[src/rtl/regalu_sequencer_if.sv]
// Instruction delivery bus for regalu_sequencer.
//   instr_in    : 20-bit packed instruction word
//   instr_valid : instr_in is valid this cycle
//   instr_ready : sequencer FIFO can accept a word
//   flush       : synchronous clear of the queued instructions
interface regalu_sequencer_if;
    logic [19:0] instr_in;
    logic        instr_valid;
    logic        instr_ready;
    logic        flush;

    modport master (
        output instr_in,
        output instr_valid,
        output flush,
        input  instr_ready
    );

    modport slave (
        input  instr_in,
        input  instr_valid,
        input  flush,
        output instr_ready
    );
endinterface

[src/rtl/regalu_sequencer.sv]
// Instruction sequencer for the register-file/ALU datapath.
// Buffers instructions in a small FIFO, issues each one through an
// ISSUE (operand settle) / COMMIT (write + result capture) sequence.
//   clk, rst_n        : clock, asynchronous active-low reset
//   ibus              : instruction handshake + flush (slave side)
//   RA1, RA2, WA      : register addresses to the datapath
//   ALUcontrol        : ALU operation code
//   ALUsrc            : 1 selects external_data_in as operand B
//   regwrite          : register-file write enable (COMMIT with wr=1 only)
//   external_data_in  : immediate operand
//   ALUresult         : datapath result (combinational from the above)
//   result            : last captured ALUresult
//   result_valid      : one-cycle pulse when result updates
//   retired           : retired-instruction count, wraps
//   busy              : FSM active or FIFO non-empty
module regalu_sequencer #(
    parameter int unsigned DEPTH = 4
) (
    input  logic              clk,
    input  logic              rst_n,
    regalu_sequencer_if.slave ibus,
    output logic [3:0]        RA1,
    output logic [3:0]        RA2,
    output logic [3:0]        WA,
    output logic [1:0]        ALUcontrol,
    output logic              ALUsrc,
    output logic              regwrite,
    output logic signed [7:0] external_data_in,
    input  logic signed [7:0] ALUresult,
    output logic signed [7:0] result,
    output logic              result_valid,
    output logic [7:0]        retired,
    output logic              busy
);

    localparam int unsigned AW = (DEPTH > 1) ? $clog2(DEPTH) : 1;
    localparam int unsigned CW = AW + 1;

    typedef struct packed {
        logic [1:0] alu_ctrl;
        logic       alu_src;
        logic       wr;
        logic [3:0] wa;
        logic [3:0] ra1;
        logic [7:0] imm;
    } instr_t;

    typedef enum logic [1:0] {
        IDLE   = 2'd0,
        ISSUE  = 2'd1,
        COMMIT = 2'd2
    } state_t;

    state_t          state;
    instr_t          instr_q;
    instr_t          mem [DEPTH];
    logic [AW-1:0]   wr_ptr;
    logic [AW-1:0]   rd_ptr;
    logic [CW-1:0]   count;
    logic [CW-1:0]   count_next_c;
    logic            ready_q;
    logic            push_c;
    logic            pop_c;

    // Push/pop qualification; flush wins over both.
    always_comb begin
        push_c       = ibus.instr_valid && ready_q && !ibus.flush;
        pop_c        = !ibus.flush && (count != '0) &&
                       ((state == IDLE) || (state == COMMIT));
        count_next_c = ibus.flush ? '0 : (count + CW'(push_c) - CW'(pop_c));
    end

    // FIFO storage (no reset needed, validity is tracked by count).
    always_ff @(posedge clk) begin
        if (push_c) begin
            mem[wr_ptr] <= instr_t'(ibus.instr_in);
        end
    end

    // FIFO pointers, count, ready and busy flags.
    always_ff @(posedge clk or negedge rst_n) begin
        if (!rst_n) begin
            wr_ptr  <= '0;
            rd_ptr  <= '0;
            count   <= '0;
            ready_q <= 1'b0;
            busy    <= 1'b0;
        end else begin
            if (ibus.flush) begin
                wr_ptr <= '0;
                rd_ptr <= '0;
            end else begin
                if (push_c) wr_ptr <= wr_ptr + AW'(1);
                if (pop_c)  rd_ptr <= rd_ptr + AW'(1);
            end
            count   <= count_next_c;
            ready_q <= (count_next_c != CW'(DEPTH));
            // Next state is non-IDLE after ISSUE or whenever a pop happens.
            busy    <= (state == ISSUE) || pop_c || (count_next_c != '0);
        end
    end

    // Issue/commit sequencer with registered datapath controls.
    always_ff @(posedge clk or negedge rst_n) begin
        if (!rst_n) begin
            state        <= IDLE;
            instr_q      <= '0;
            regwrite     <= 1'b0;
            result       <= '0;
            result_valid <= 1'b0;
            retired      <= '0;
        end else begin
            result_valid <= 1'b0;
            regwrite     <= 1'b0;
            case (state)
                IDLE: begin
                    if (pop_c) begin
                        instr_q <= mem[rd_ptr];
                        state   <= ISSUE;
                    end
                end
                ISSUE: begin
                    regwrite <= instr_q.wr;
                    state    <= COMMIT;
                end
                COMMIT: begin
                    result       <= ALUresult;
                    result_valid <= 1'b1;
                    retired      <= retired + 8'd1;
                    if (pop_c) begin
                        instr_q <= mem[rd_ptr];
                        state   <= ISSUE;
                    end else begin
                        state   <= IDLE;
                    end
                end
                default: state <= IDLE;
            endcase
        end
    end

    // Datapath fields come straight from the instruction register.
    assign ALUcontrol       = instr_q.alu_ctrl;
    assign ALUsrc           = instr_q.alu_src;
    assign WA               = instr_q.wa;
    assign RA1              = instr_q.ra1;
    assign RA2              = instr_q.imm[3:0];
    assign external_data_in = $signed(instr_q.imm);
    assign ibus.instr_ready = ready_q;

endmodule

[src/flat_wrapper.sv]
// flat-port wrapper written by rule: the top's interface ports become plain ports
module regalu_sequencer_flat 
#(
    parameter int unsigned DEPTH = 4
)
  (clk, rst_n, RA1, RA2, WA, ALUcontrol, ALUsrc, regwrite, external_data_in, ALUresult, result, result_valid, retired, busy, ibus_instr_in, ibus_instr_valid, ibus_flush, ibus_instr_ready);
  regalu_sequencer_if ibus_i ();
  input  logic clk;
  input  logic rst_n;
  output logic [3:0] RA1;
  output logic [3:0] RA2;
  output logic [3:0] WA;
  output logic [1:0] ALUcontrol;
  output logic ALUsrc;
  output logic regwrite;
  output logic signed [7:0] external_data_in;
  input  logic signed [7:0] ALUresult;
  output logic signed [7:0] result;
  output logic result_valid;
  output logic [7:0] retired;
  output logic busy;
  input wire logic [$bits(ibus_i.instr_in)-1:0] ibus_instr_in;
  input wire logic [$bits(ibus_i.instr_valid)-1:0] ibus_instr_valid;
  input wire logic [$bits(ibus_i.flush)-1:0] ibus_flush;
  output wire logic [$bits(ibus_i.instr_ready)-1:0] ibus_instr_ready;
  assign ibus_i.instr_in = ibus_instr_in;
  assign ibus_i.instr_valid = ibus_instr_valid;
  assign ibus_i.flush = ibus_flush;
  assign ibus_instr_ready = ibus_i.instr_ready;
  regalu_sequencer #(.DEPTH(DEPTH)) u_core (.clk(clk), .rst_n(rst_n), .ibus(ibus_i), .RA1(RA1), .RA2(RA2), .WA(WA), .ALUcontrol(ALUcontrol), .ALUsrc(ALUsrc), .regwrite(regwrite), .external_data_in(external_data_in), .ALUresult(ALUresult), .result(result), .result_valid(result_valid), .retired(retired), .busy(busy));
endmodule
[config.mk]
export PLATFORM = asap7
export DESIGN_NAME = regalu_sequencer_flat
export DESIGN_NICKNAME = d
export VERILOG_FILES = /design/src/rtl/regalu_sequencer_if.sv /design/src/rtl/regalu_sequencer.sv /design/src/flat_wrapper.sv
export SDC_FILE = /design/constraint.sdc
export NUM_CORES = 1
export LEC_CHECK = 0
export BUFFER_PORTS_ARGS = -buffer_cell BUFx3_ASAP7_75t_R
export CORE_ASPECT_RATIO = 1.75
export CORE_MARGIN = 1
export CORE_UTILIZATION = 53
export CORNER = BC
export DETAILED_ROUTE_END_ITERATION = 8
export HOLD_SLACK_MARGIN = 15.0
export PLACE_DENSITY = 0.8
export SLEW_MARGIN = 0
export SYNTH_ARGS = -nofsm -noshare
export SYNTH_HDL_FRONTEND = slang
export SYNTH_SLANG_ARGS = --single-unit
[constraint.sdc]
# times in ps, capacitances in fF
create_clock -name clk -period 285 [get_ports clk]
set_clock_uncertainty 15 [all_clocks]
set_input_delay 85.5 -clock clk [delete_from_list [all_inputs] [get_ports clk]]
set_output_delay 85.5 -clock clk [all_outputs]
set_load 3 [all_outputs]
==> metrics.md, run 1 <==
| Metric | Value |
|---|---|
| Share of layout cells above drive strength 1 | 0.357 |
| Gr usage total | 0.0862 |
| Slew Limit Fails | 0 |
| Io pins | 75 |
| Slew margin rel. | 0.623 |
| Row count | 61 |
| Register area share after synthesis | 0.492 |
| Register area | 41.9 um^2 |
| RD Place Congestion | 0.553 |
| Total number of vias | 5426 |
| Critical path capture point type | flop |
| Worst-Skew Late Latency | 61 ps |
| First-pass GRT wire length | 2460 um |
| Switching Power | 0.00114 W |
| Arrival time at the worst endpoint | 308 ps |
| Top post-synthesis cells by area | DFFHQNx1, DFFASRHQNx1, NAND2x1 |
| # DRC | 0 |
| Setup TNS | 0 ps |
| Post-layout minimum cycle time | 265 ps |
| Post-CTS Setup Repair Bufs | 0 |
| Hold Crit Class | input pin to async pin |
| Area of the multi-input gates | 34.6 um^2 |
| Max Fclk | 3.77 GHz |
| Resized cells post-CTS | 0 |
| WS Path Type | flop to flop |
| CP required | 328 ps |
| Mean Syn Cell Area | 0.135 um^2 |
| Mapped cell area | 85.2 um^2 |
| P_int | 0.00256 W |
| Die X | 11.6 um |
| Post-route clock period utilization | 0.932 |
| Vias in the first global route | 5370 |
| Outcome | finished, final reports clean |
| Port bufs | 74 |
| Initial DRC Count | 92 |
| Finished layout cell area | 100 um^2 |
| Design Power | 0.00371 W |
| Power Dens Cells | 36900 mW/mm^2 |
| Clk pwr share | 0.224 |
| Wire per inst | 1.70 um |
| Leakage | 57.4 nW |
| Most common cell in the netlist | NAND2x1 |
| Seq cells post-synth | 129 |
| Synth top cells by count | NAND2x1, INVx1, OA21x2 |
| Largest net degree at the start of global routing | 83 |
| Die Area | 217 um^2 |
| Worst IR Drop VDD | 10100 uV |
| CTS tree | built |
| Final setup violation count | 0 |
| Sinks on Clock Net | 129 |
| Starting Density | 0.541 |
| Fraction of registers with async set/reset | 0.380 |
| Drt first pass iters | 3 |
| Worst-path fanout max | 4 |
| Antenna Cells | 0 |
| Nets@finish | 762 |
| Clk buf depth | 2 |
| Total CTS buffers | 17 |
| Post-DP HPWL | 1020 um |
| RSZ-0062 raised after global routing | no |
| Avg Vias per Cell | 6.28 |
| Syn-to-layout area delta | 17.7% |
| Distinct cells, synth | 29 |
| Detail Route Antenna Nets | 0 |
| Root Driver | BUFx4 |
| Part of the power in registers | 0.391 |
| Worst slew pin tran | 121 ps |
| Logic pwr share | 0.385 |
| H-tree Lvls | 4 |
| Hold buffers post-CTS | 0 |
| Grt ovf | 0 |
| CORE AREA | 157 um^2 |
| Sw frac | 0.308 |
| Die Y | 18.8 um |
| Area leader, netlist | DFFHQNx1 |
| Top FF cell, synth | DFFHQNx1 |
| Reg clk slew, reported paths | 11 ps |
| Placed Area | 94.4 um^2 |
| Final hold vios | 0 |
| Fill cell count | 795 |
| Detailed Route WL | 1470 um |
| CP Launch Type | flop |
| Yosys top cell area share | 0.274 |
| Mapped Cells | 631 |
| Yosys warning total | 1 |
| Max Cap Viol | 0 |
[stage by stage]
step                       util  setup WS (ps)  hold WS (ps)  instances
after floorplan               -           1.38          28.3        679
after global placement    0.600           8.11          27.2        832
after detailed placement  0.600          -1.95          27.9        832
after CTS                 0.637           22.0          22.9        864
after global routing      0.637           14.2          21.3        864
final                     0.637           19.5          22.2        864
[layout make-up]
| cell class | instances | area share |
|---|---|---|
| Timing Repair Buffer | 88 | 0.0797 |
| Clock buffer | 23 | 0.0516 |
| Multi-Input combinational cell | 350 | 0.344 |
| Tie cell | 49 | 0.0214 |
| Clock inverter | 9 | 0.00756 |
| Tap cell | 122 | 0.0355 |
| Inverter | 94 | 0.0422 |
| Sequential cell | 129 | 0.418 |
[flip-flops by register name, summed over array words and instances (netlist names)]
signal	cells
u_core.instr_q	1
u_core.ALUcontrol	2
u_core.result_valid	1
u_core.state	2
u_core.RA1	4
u_core.ibus.instr_ready	1
u_core.wr_ptr	2
u_core.WA	4
u_core.mem	80
u_core.rd_ptr	2
u_core.external_data_in	8
u_core.ALUsrc	1
u_core.retired	8
u_core.result	8
u_core.busy	1
u_core.regwrite	1
u_core.count	3
[kinds of logic (layout without fill, tap and decap cells)]
family	Yosys count	in the layout	synth area share
XOR/XNOR	10	10	0.0192
AO/OA/AOI/OAI	161	161	0.196
flip-flops	129	129	0.492
other	1	49	0.000513
adder cells (fa/ha/maj)	1	1	0.00240
buffers and inverters	151	214	0.102
AND/OR/NAND/NOR	178	178	0.188
[critical path, cell delays in order (launching register included)]
cell         delay [ps]
DFFASRHQNx1          50
AND2x2               22
OR4x1                34
AO21x1               22
FAx1                 49
AO221x1              30
OA21x2               19
AO221x1              20
[path summary, 6_finish.rpt]
| check | cells past startpoint | slack, ps | start | to |
|---|---|---|---|---|
| min reg2reg | 2 | 27 | u_core.instr_q[16] | u_core.regwrite |
| max | 7 | 20 | u_core.count[1] | u_core.busy |
| min | 1 | 22 | rst_n | u_core.retired[7] |
| max in group asynchronous | 1 | 197 | rst_n | u_core.WA[1] |
| min in group clk | 2 | 24 | ibus_instr_in[3] | u_core.mem[0][3] |
| max reg2reg | 7 | 20 | u_core.count[1] | u_core.busy |
[routing by layer]
| metal | part of all wire | GRT usage | routed length [um] | up-vias |
|---|---|---|---|---|
| M1 | - | - | - | 2166 |
| M2 | 0.35 | 0.170 | 513 | 2963 |
| M3 | 0.54 | 0.194 | 797 | 247 |
| M4 | 0.071 | 0.0262 | 105 | 50 |
| M5 | 0.037 | 0.0284 | 54 | 0 |
| M6 | 0 | 0 | 0 | 0 |
| M7 | 0 | 0 | 0 | - |
[layout by cell type, fill, tap and decap left out, drive strengths merged]
cell type / netlist / layout
OR2: 3 / 3
INV: 94 / 103
BUF: 57 / 111
TIEHI: 1 / 49
FA: 1 / 1
DFFHQN: 80 / 80
OR3: 28 / 28
AO21: 31 / 31
AND5: 1 / 1
DFFASRHQN: 49 / 49
AND2: 5 / 5
NAND2: 101 / 101
AO221: 2 / 2
OA21: 84 / 84
OR5: 5 / 5
AOI22: 1 / 1
OAI21: 3 / 3
XNOR2: 10 / 10
AND4: 1 / 1
AND3: 12 / 12
NOR2: 19 / 19
OR4: 3 / 3
OA211: 40 / 40
[power by group through the flow]
stage,Sequential [W],Combinational [W],Clock [W]
finish,0.00145,0.00143,0.000830
global route,0.00147,0.00149,0.000858
CTS,0.00145,0.00143,0.000839
detailed placement,0.00147,0.00143,0
global placement,0.00146,0.00140,0
floorplan,0.00145,0.00123,0
Power figures use the tool's default switching activity.
==> run 2: changes to the inputs <==
--- a/config.mk
+++ b/config.mk
@@ -8,11 +8,11 @@
 export BUFFER_PORTS_ARGS = -buffer_cell BUFx3_ASAP7_75t_R
 export CORE_ASPECT_RATIO = 1.75
 export CORE_MARGIN = 1
-export CORE_UTILIZATION = 53
+export CORE_UTILIZATION = 60
 export CORNER = BC
 export DETAILED_ROUTE_END_ITERATION = 8
 export HOLD_SLACK_MARGIN = 15.0
-export PLACE_DENSITY = 0.8
+export PLACE_DENSITY = 0.85
 export SLEW_MARGIN = 0
 export SYNTH_ARGS = -nofsm -noshare
 export SYNTH_HDL_FRONTEND = slang
==> constraint.sdc (replaced) <==
# times in ps, capacitances in fF
create_clock -name clk -period 330 [get_ports clk]
set_clock_uncertainty 15 [all_clocks]
set_input_delay 99 -clock clk [delete_from_list [all_inputs] [get_ports clk]]
set_output_delay 99 -clock clk [all_outputs]
set_load 3 [all_outputs]
==> run 2 against run 1 <==
  * Sequential power decreased by 13%
  * Die area decreased by 10%
  * Hold slack improved by 5.7 ps
  * Critical path depth unchanged
  * Power decreased by 16%
  * Critical path type unchanged
  * Largest cell class unchanged
  * Highest routed layer unchanged
==> metrics.md, run 2 (synthesis gave the netlist of run 1 again) <==
| Metric | Value |
|---|---|
| Outcome | finished, final reports clean |
| Post-layout minimum cycle time | 295 ps |
| Power Dens Cells | 31500 mW/mm^2 |
| Hold buffers post-CTS | 0 |
| Clk pwr share | 0.203 |
| Final hold vios | 0 |
| RSZ-0062 raised after global routing | no |
| Nets@finish | 757 |
| Gr usage total | 0.0952 |
| Slew margin rel. | 0.559 |
| Detailed Route WL | 1470 um |
| Worst-path fanout max | 10 |
| P_int | 0.00212 W |
| Worst slew pin tran | 141 ps |
| Syn-to-layout area delta | 16.2% |
| Post-CTS Setup Repair Bufs | 0 |
| Sw frac | 0.318 |
| WS Path Type | flop to flop |
| Avg Vias per Cell | 6.43 |
| Leakage | 56.4 nW |
| Grt ovf | 0 |
| Die X | 11.0 um |
| Layout Cells excl Fill | 853 |
| Share of layout cells above drive strength 1 | 0.353 |
| H-tree Lvls | 4 |
| Total number of vias | 5487 |
| # DRC | 0 |
| Wire per inst | 1.73 um |
| Total CTS buffers | 17 |
| CP Launch Type | flop |
| Post-route clock period utilization | 0.894 |
| Critical path capture point type | flop |
| Logic pwr share | 0.394 |
| Hold slack | 27.9 ps |
| Antenna Cells | 0 |
| Reg with most FFs | u_core.mem |
| Most common cell after layout, fill and taps aside | NAND2x1 |
| Commonest non-fill, non-tap cells in the layout | NAND2x1, INVx1, OA21x2 |
| Placed instance count | 821 |
| Sinks on Clock Net | 129 |
| Worst IR Drop VDD | 7590 uV |
| Max Cap Viol | 0 |
| Detail Route Antenna Nets | 0 |
| Worst-Skew Late Latency | 62 ps |
| CTS tree | built |
| CP required | 369 ps |
| Largest net degree at the start of global routing | 83 |
| Finished layout cell area | 99.0 um^2 |
| Resized cells post-CTS | 0 |
| Placed Area | 93.8 um^2 |
| Design Power | 0.00312 W |
| Clk buf depth | 2 |
| Reg clk slew, reported paths | 11 ps |
| Setup TNS | 0 ps |
| Die Area | 196 um^2 |
| Final setup violation count | 0 |
| CORE AREA | 140 um^2 |
| Die Y | 17.8 um |
| Reg2reg setup slack | 35 ps |
| Drt first pass iters | 6 |
| Max reg flops | 80 |
| Vias in the first global route | 5316 |
| Slew Limit Fails | 0 |
| Max Fclk | 3.39 GHz |
| RD Place Congestion | 0.562 |
| First-pass GRT wire length | 2460 um |
| Root Driver | BUFx4 |
| Initial DRC Count | 157 |
| Hold Crit Class | flop to flop |
| Switching Power | 0.000991 W |
| Io pins | 75 |
| Row count | 58 |
| Part of the power in registers | 0.403 |
| Arrival time at the worst endpoint | 334 ps |
| Port bufs | 74 |
| Starting Density | 0.607 |
| Post-DP HPWL | 1000 um |
[run 2: changes by cell type in the layout (fill, tap and decap cells not counted)]
| cell | previous run | this run |
|---|---|---|
| INVx3 | 4 | 6 |
| BUFx6f | 5 | 6 |
| INVx2 | 4 | 3 |
| BUFx12 | 4 | 1 |
| BUFx4f | 0 | 1 |
| BUFx24 | 2 | 1 |
| BUFx2 | 0 | 1 |
| BUFx3 | 83 | 77 |
| INVx5 | 4 | 5 |
[run 2: stage by stage]
stage	setup slack [ps]	utilization
finish	34.9	0.705
global route	28.7	0.705
floorplan	28.2	-
detailed placement	9.58	0.668
global placement	23.9	0.668
CTS	38.6	0.705
[run 2: final timing paths]
check,cells after the start,start,to
worst max-delay path,7,u_core.state[0],u_core.busy
worst min-delay path,2,u_core.instr_q[16],u_core.regwrite
min in group asynchronous,1,rst_n,u_core.retired[7]
worst max register to register,7,u_core.state[0],u_core.busy
max in group asynchronous,1,rst_n,u_core.WA[1]
worst min register to register,2,u_core.instr_q[16],u_core.regwrite
[run 2: cell type report]
class / count / area (um^2)
inverters: 94 / 4.23
well taps: 116 / 3.38
tie cells: 49 / 2.14
fillers: 721 / 41.4
clock buffers: 21 / 4.23
flip-flops and latches: 129 / 41.9
repair buffers: 83 / 7.61
clock inverters: 11 / 0.948
multi-input cells: 350 / 34.6
[run 2: worst max-delay path, stage by stage, from the launching register on]
cell,delay (ps)
DFFASRHQNx1,71
INVx5,15
OR4x1,39
AO21x1,24
FAx1,49
AO221x1,32
OA21x2,19
AO221x1,20
[run 2: power groups by stage]
stage	Clock, W	Combinational, W	Sequential, W
global placement	0	0.00120	0.00127
floorplan	0	0.00106	0.00125
detailed placement	0	0.00122	0.00127
finish	0.000633	0.00123	0.00126
global route	0.000657	0.00128	0.00127
CTS	0.000637	0.00123	0.00126
[run 2: routing by layer]
layer  GRT usage  up-vias  wire, um
M7             0        -         0
M6             0        0         0
M5        0.0299        0        45
M4        0.0320       50       130
M3         0.207      270       787
M2         0.194     3011       510
M1             -     2156         -
==> run 3: changes to the inputs <==
--- a/config.mk
+++ b/config.mk
@@ -10,9 +10,10 @@
 export CORE_MARGIN = 1
 export CORE_UTILIZATION = 60
 export CORNER = BC
+export CTS_CLUSTER_DIAMETER = 25
 export DETAILED_ROUTE_END_ITERATION = 8
 export HOLD_SLACK_MARGIN = 15.0
-export PLACE_DENSITY = 0.85
+export PLACE_DENSITY_LB_ADDON = 0.1
 export SLEW_MARGIN = 0
 export SYNTH_ARGS = -nofsm -noshare
 export SYNTH_HDL_FRONTEND = slang
==> run 3 against run 2 <==
  * Clock power rose by 15%
  * Global-route usage fell by 0.18 points
  * Power rose by 2.8%
  * Hold slack hardly changed
  * Critical path type unchanged
==> metrics.md, run 3 (synthesis gave the netlist of run 1 again) <==
| Metric | Value |
|---|---|
| Post-layout minimum cycle time | 288 ps |
| Clk buf depth | 2 |
| Worst Setup EP | u_core.busy |
| Total number of vias | 5414 |
| Max Fclk | 3.48 GHz |
| Die X | 11.0 um |
| Avg Vias per Cell | 6.35 |
| RD Place Congestion | 0.539 |
| Worst IR Drop VDD | 7830 uV |
| RR Startpoint | u_core.state[0] |
| Design Power | 0.00320 W |
| Max Cap Viol | 0 |
| Fill cell count | 807 |
| Row count | 58 |
| Hold buffers post-CTS | 0 |
| Slew Limit Fails | 0 |
| Syn-to-layout area delta | 17.1% |
| Power Dens Cells | 32100 mW/mm^2 |
| CTS tree | built |
| Final setup violation count | 0 |
| Drt first pass iters | 4 |
| Reg2reg setup slack | 42 ps |
| Grt ovf | 0 |
| Final hold vios | 0 |
| Wire per inst | 1.70 um |
| Resized cells post-CTS | 0 |
| Die Area | 196 um^2 |
| Wire length on M3 | 749 um |
| Sinks on Clock Net | 129 |
| M4 wire len | 112 um |
| Setup TNS | 0 ps |
| Hold Crit Class | flop to flop |
| Leakage | 57.1 nW |
| Most common cell after layout, fill and taps aside | NAND2x1 |
| Detail Route Antenna Nets | 0 |
| CP startpoint | u_core.state[0] |
| Reg clk slew, reported paths | 12 ps |
| First-pass GRT wire length | 2400 um |
| Reg with most FFs | u_core.mem |
| Largest net degree at the start of global routing | 83 |
| Detailed Route WL | 1450 um |
| Post-CTS Setup Repair Bufs | 0 |
| CP required | 368 ps |
| Initial DRC Count | 124 |
| RSZ-0062 raised after global routing | no |
| Io pins | 75 |
| CP Launch Type | flop |
| # DRC | 0 |
| Total CTS buffers | 17 |
| Worst slew pin tran | 127 ps |
| Worst-path fanout max | 10 |
| Commonest non-fill, non-tap cells in the layout | NAND2x1, INVx1, OA21x2 |
| Slew margin rel. | 0.603 |
| Share of layout cells above drive strength 1 | 0.352 |
| Port bufs | 74 |
| Die Y | 17.8 um |
| Nets@finish | 756 |
| Outcome | finished, final reports clean |
| WS Path Type | flop to flop |
| Gr usage total | 0.0934 |
| Arrival time at the worst endpoint | 326 ps |
| Area of the multi-input gates | 34.6 um^2 |
| Max reg flops | 80 |
| Post-DP HPWL | 966 um |
| Worst-Skew Late Latency | 60 ps |
| Antenna Cells | 0 |
| Vias in the first global route | 5237 |
| Register area | 41.9 um^2 |
| Root Driver | BUFx4 |
| Top layer used by detailed routing | M5 |
| CORE AREA | 140 um^2 |
| Starting Density | 0.607 |
| R2r endpoint | u_core.busy |
| Depth of the worst register-to-register path | 7 |
| H-tree Lvls | 4 |
| Critical path capture point type | flop |
| Post-route clock period utilization | 0.872 |
| M2 Wirelength | 526 um |
==> run 3: cell types whose count changed in the layout (fill, tap and decap cells not counted), sizes merged <==
cell	change
BUF	+5
INV	-6
==> run 3: power by group <==
part | leakage (nW) | internal [W] | switching (W)
Combinational | 34.2 | 0.000689 | 0.000530
Clock | 5.71 | 0.000490 | 0.000241
Sequential | 17.1 | 0.00106 | 0.000198
Total | 57.1 | 0.00224 | 0.000968
==> run 3: metal layers <==
| metal | track usage | vias up |
|---|---|---|
| M7 | 0 | - |
| M4 | 0.0267 | 56 |
| M2 | 0.198 | 2949 |
| M1 | - | 2154 |
| M6 | 0 | 0 |
| M5 | 0.0355 | 0 |
| M3 | 0.197 | 255 |
==> run 3: layout make-up <==
type,count,share of cell area
clock buffer,27,0.0569
clock inverter,5,0.00395
inverter,94,0.0424
multi-input combinational,350,0.346
sequential,129,0.420
tap,116,0.0339
tie,49,0.0215
timing repair buffer,82,0.0748
==> run 3: worst min path at each step <==
stage | slack, ps | cells after the start | from | endpoint
floorplan | 28 | 2 | u_core.instr_q[16] | u_core.regwrite
global placement | 28 | 2 | u_core.retired[7] | u_core.retired[7]
detailed placement | 28 | 2 | u_core.retired[7] | u_core.retired[7]
CTS | 28 | 2 | u_core.retired[7] | u_core.retired[7]
global route | 31 | 2 | u_core.retired[7] | u_core.retired[7]
finish | 28 | 2 | u_core.retired[7] | u_core.retired[7]
==> run 3: stage by stage <==
step | setup WS (ps) | hold WS, ps | instances | utilization | area (um^2)
3_5_place_dp | 17.0 | 28.0 | 820 | 0.667 | 93.7
5_1_grt | 33.3 | 30.5 | 852 | 0.711 | 99.7
2_1_floorplan | 28.2 | 28.3 | 679 | - | 87.3
6_report | 42.4 | 27.8 | 852 | 0.711 | 99.7
3_3_place_gp | 22.6 | 27.5 | 820 | 0.667 | 93.7
4_1_cts | 44.9 | 28.5 | 852 | 0.711 | 99.7
==> run 3: worst max-delay path, cell delays in order, from the launching register on <==
cell and delay, ps:
DFFASRHQNx1 71, INVx5 15, OR4x1 39, AO21x1 24
FAx1 46, AO221x1 29, OA21x2 18, AO221x1 21
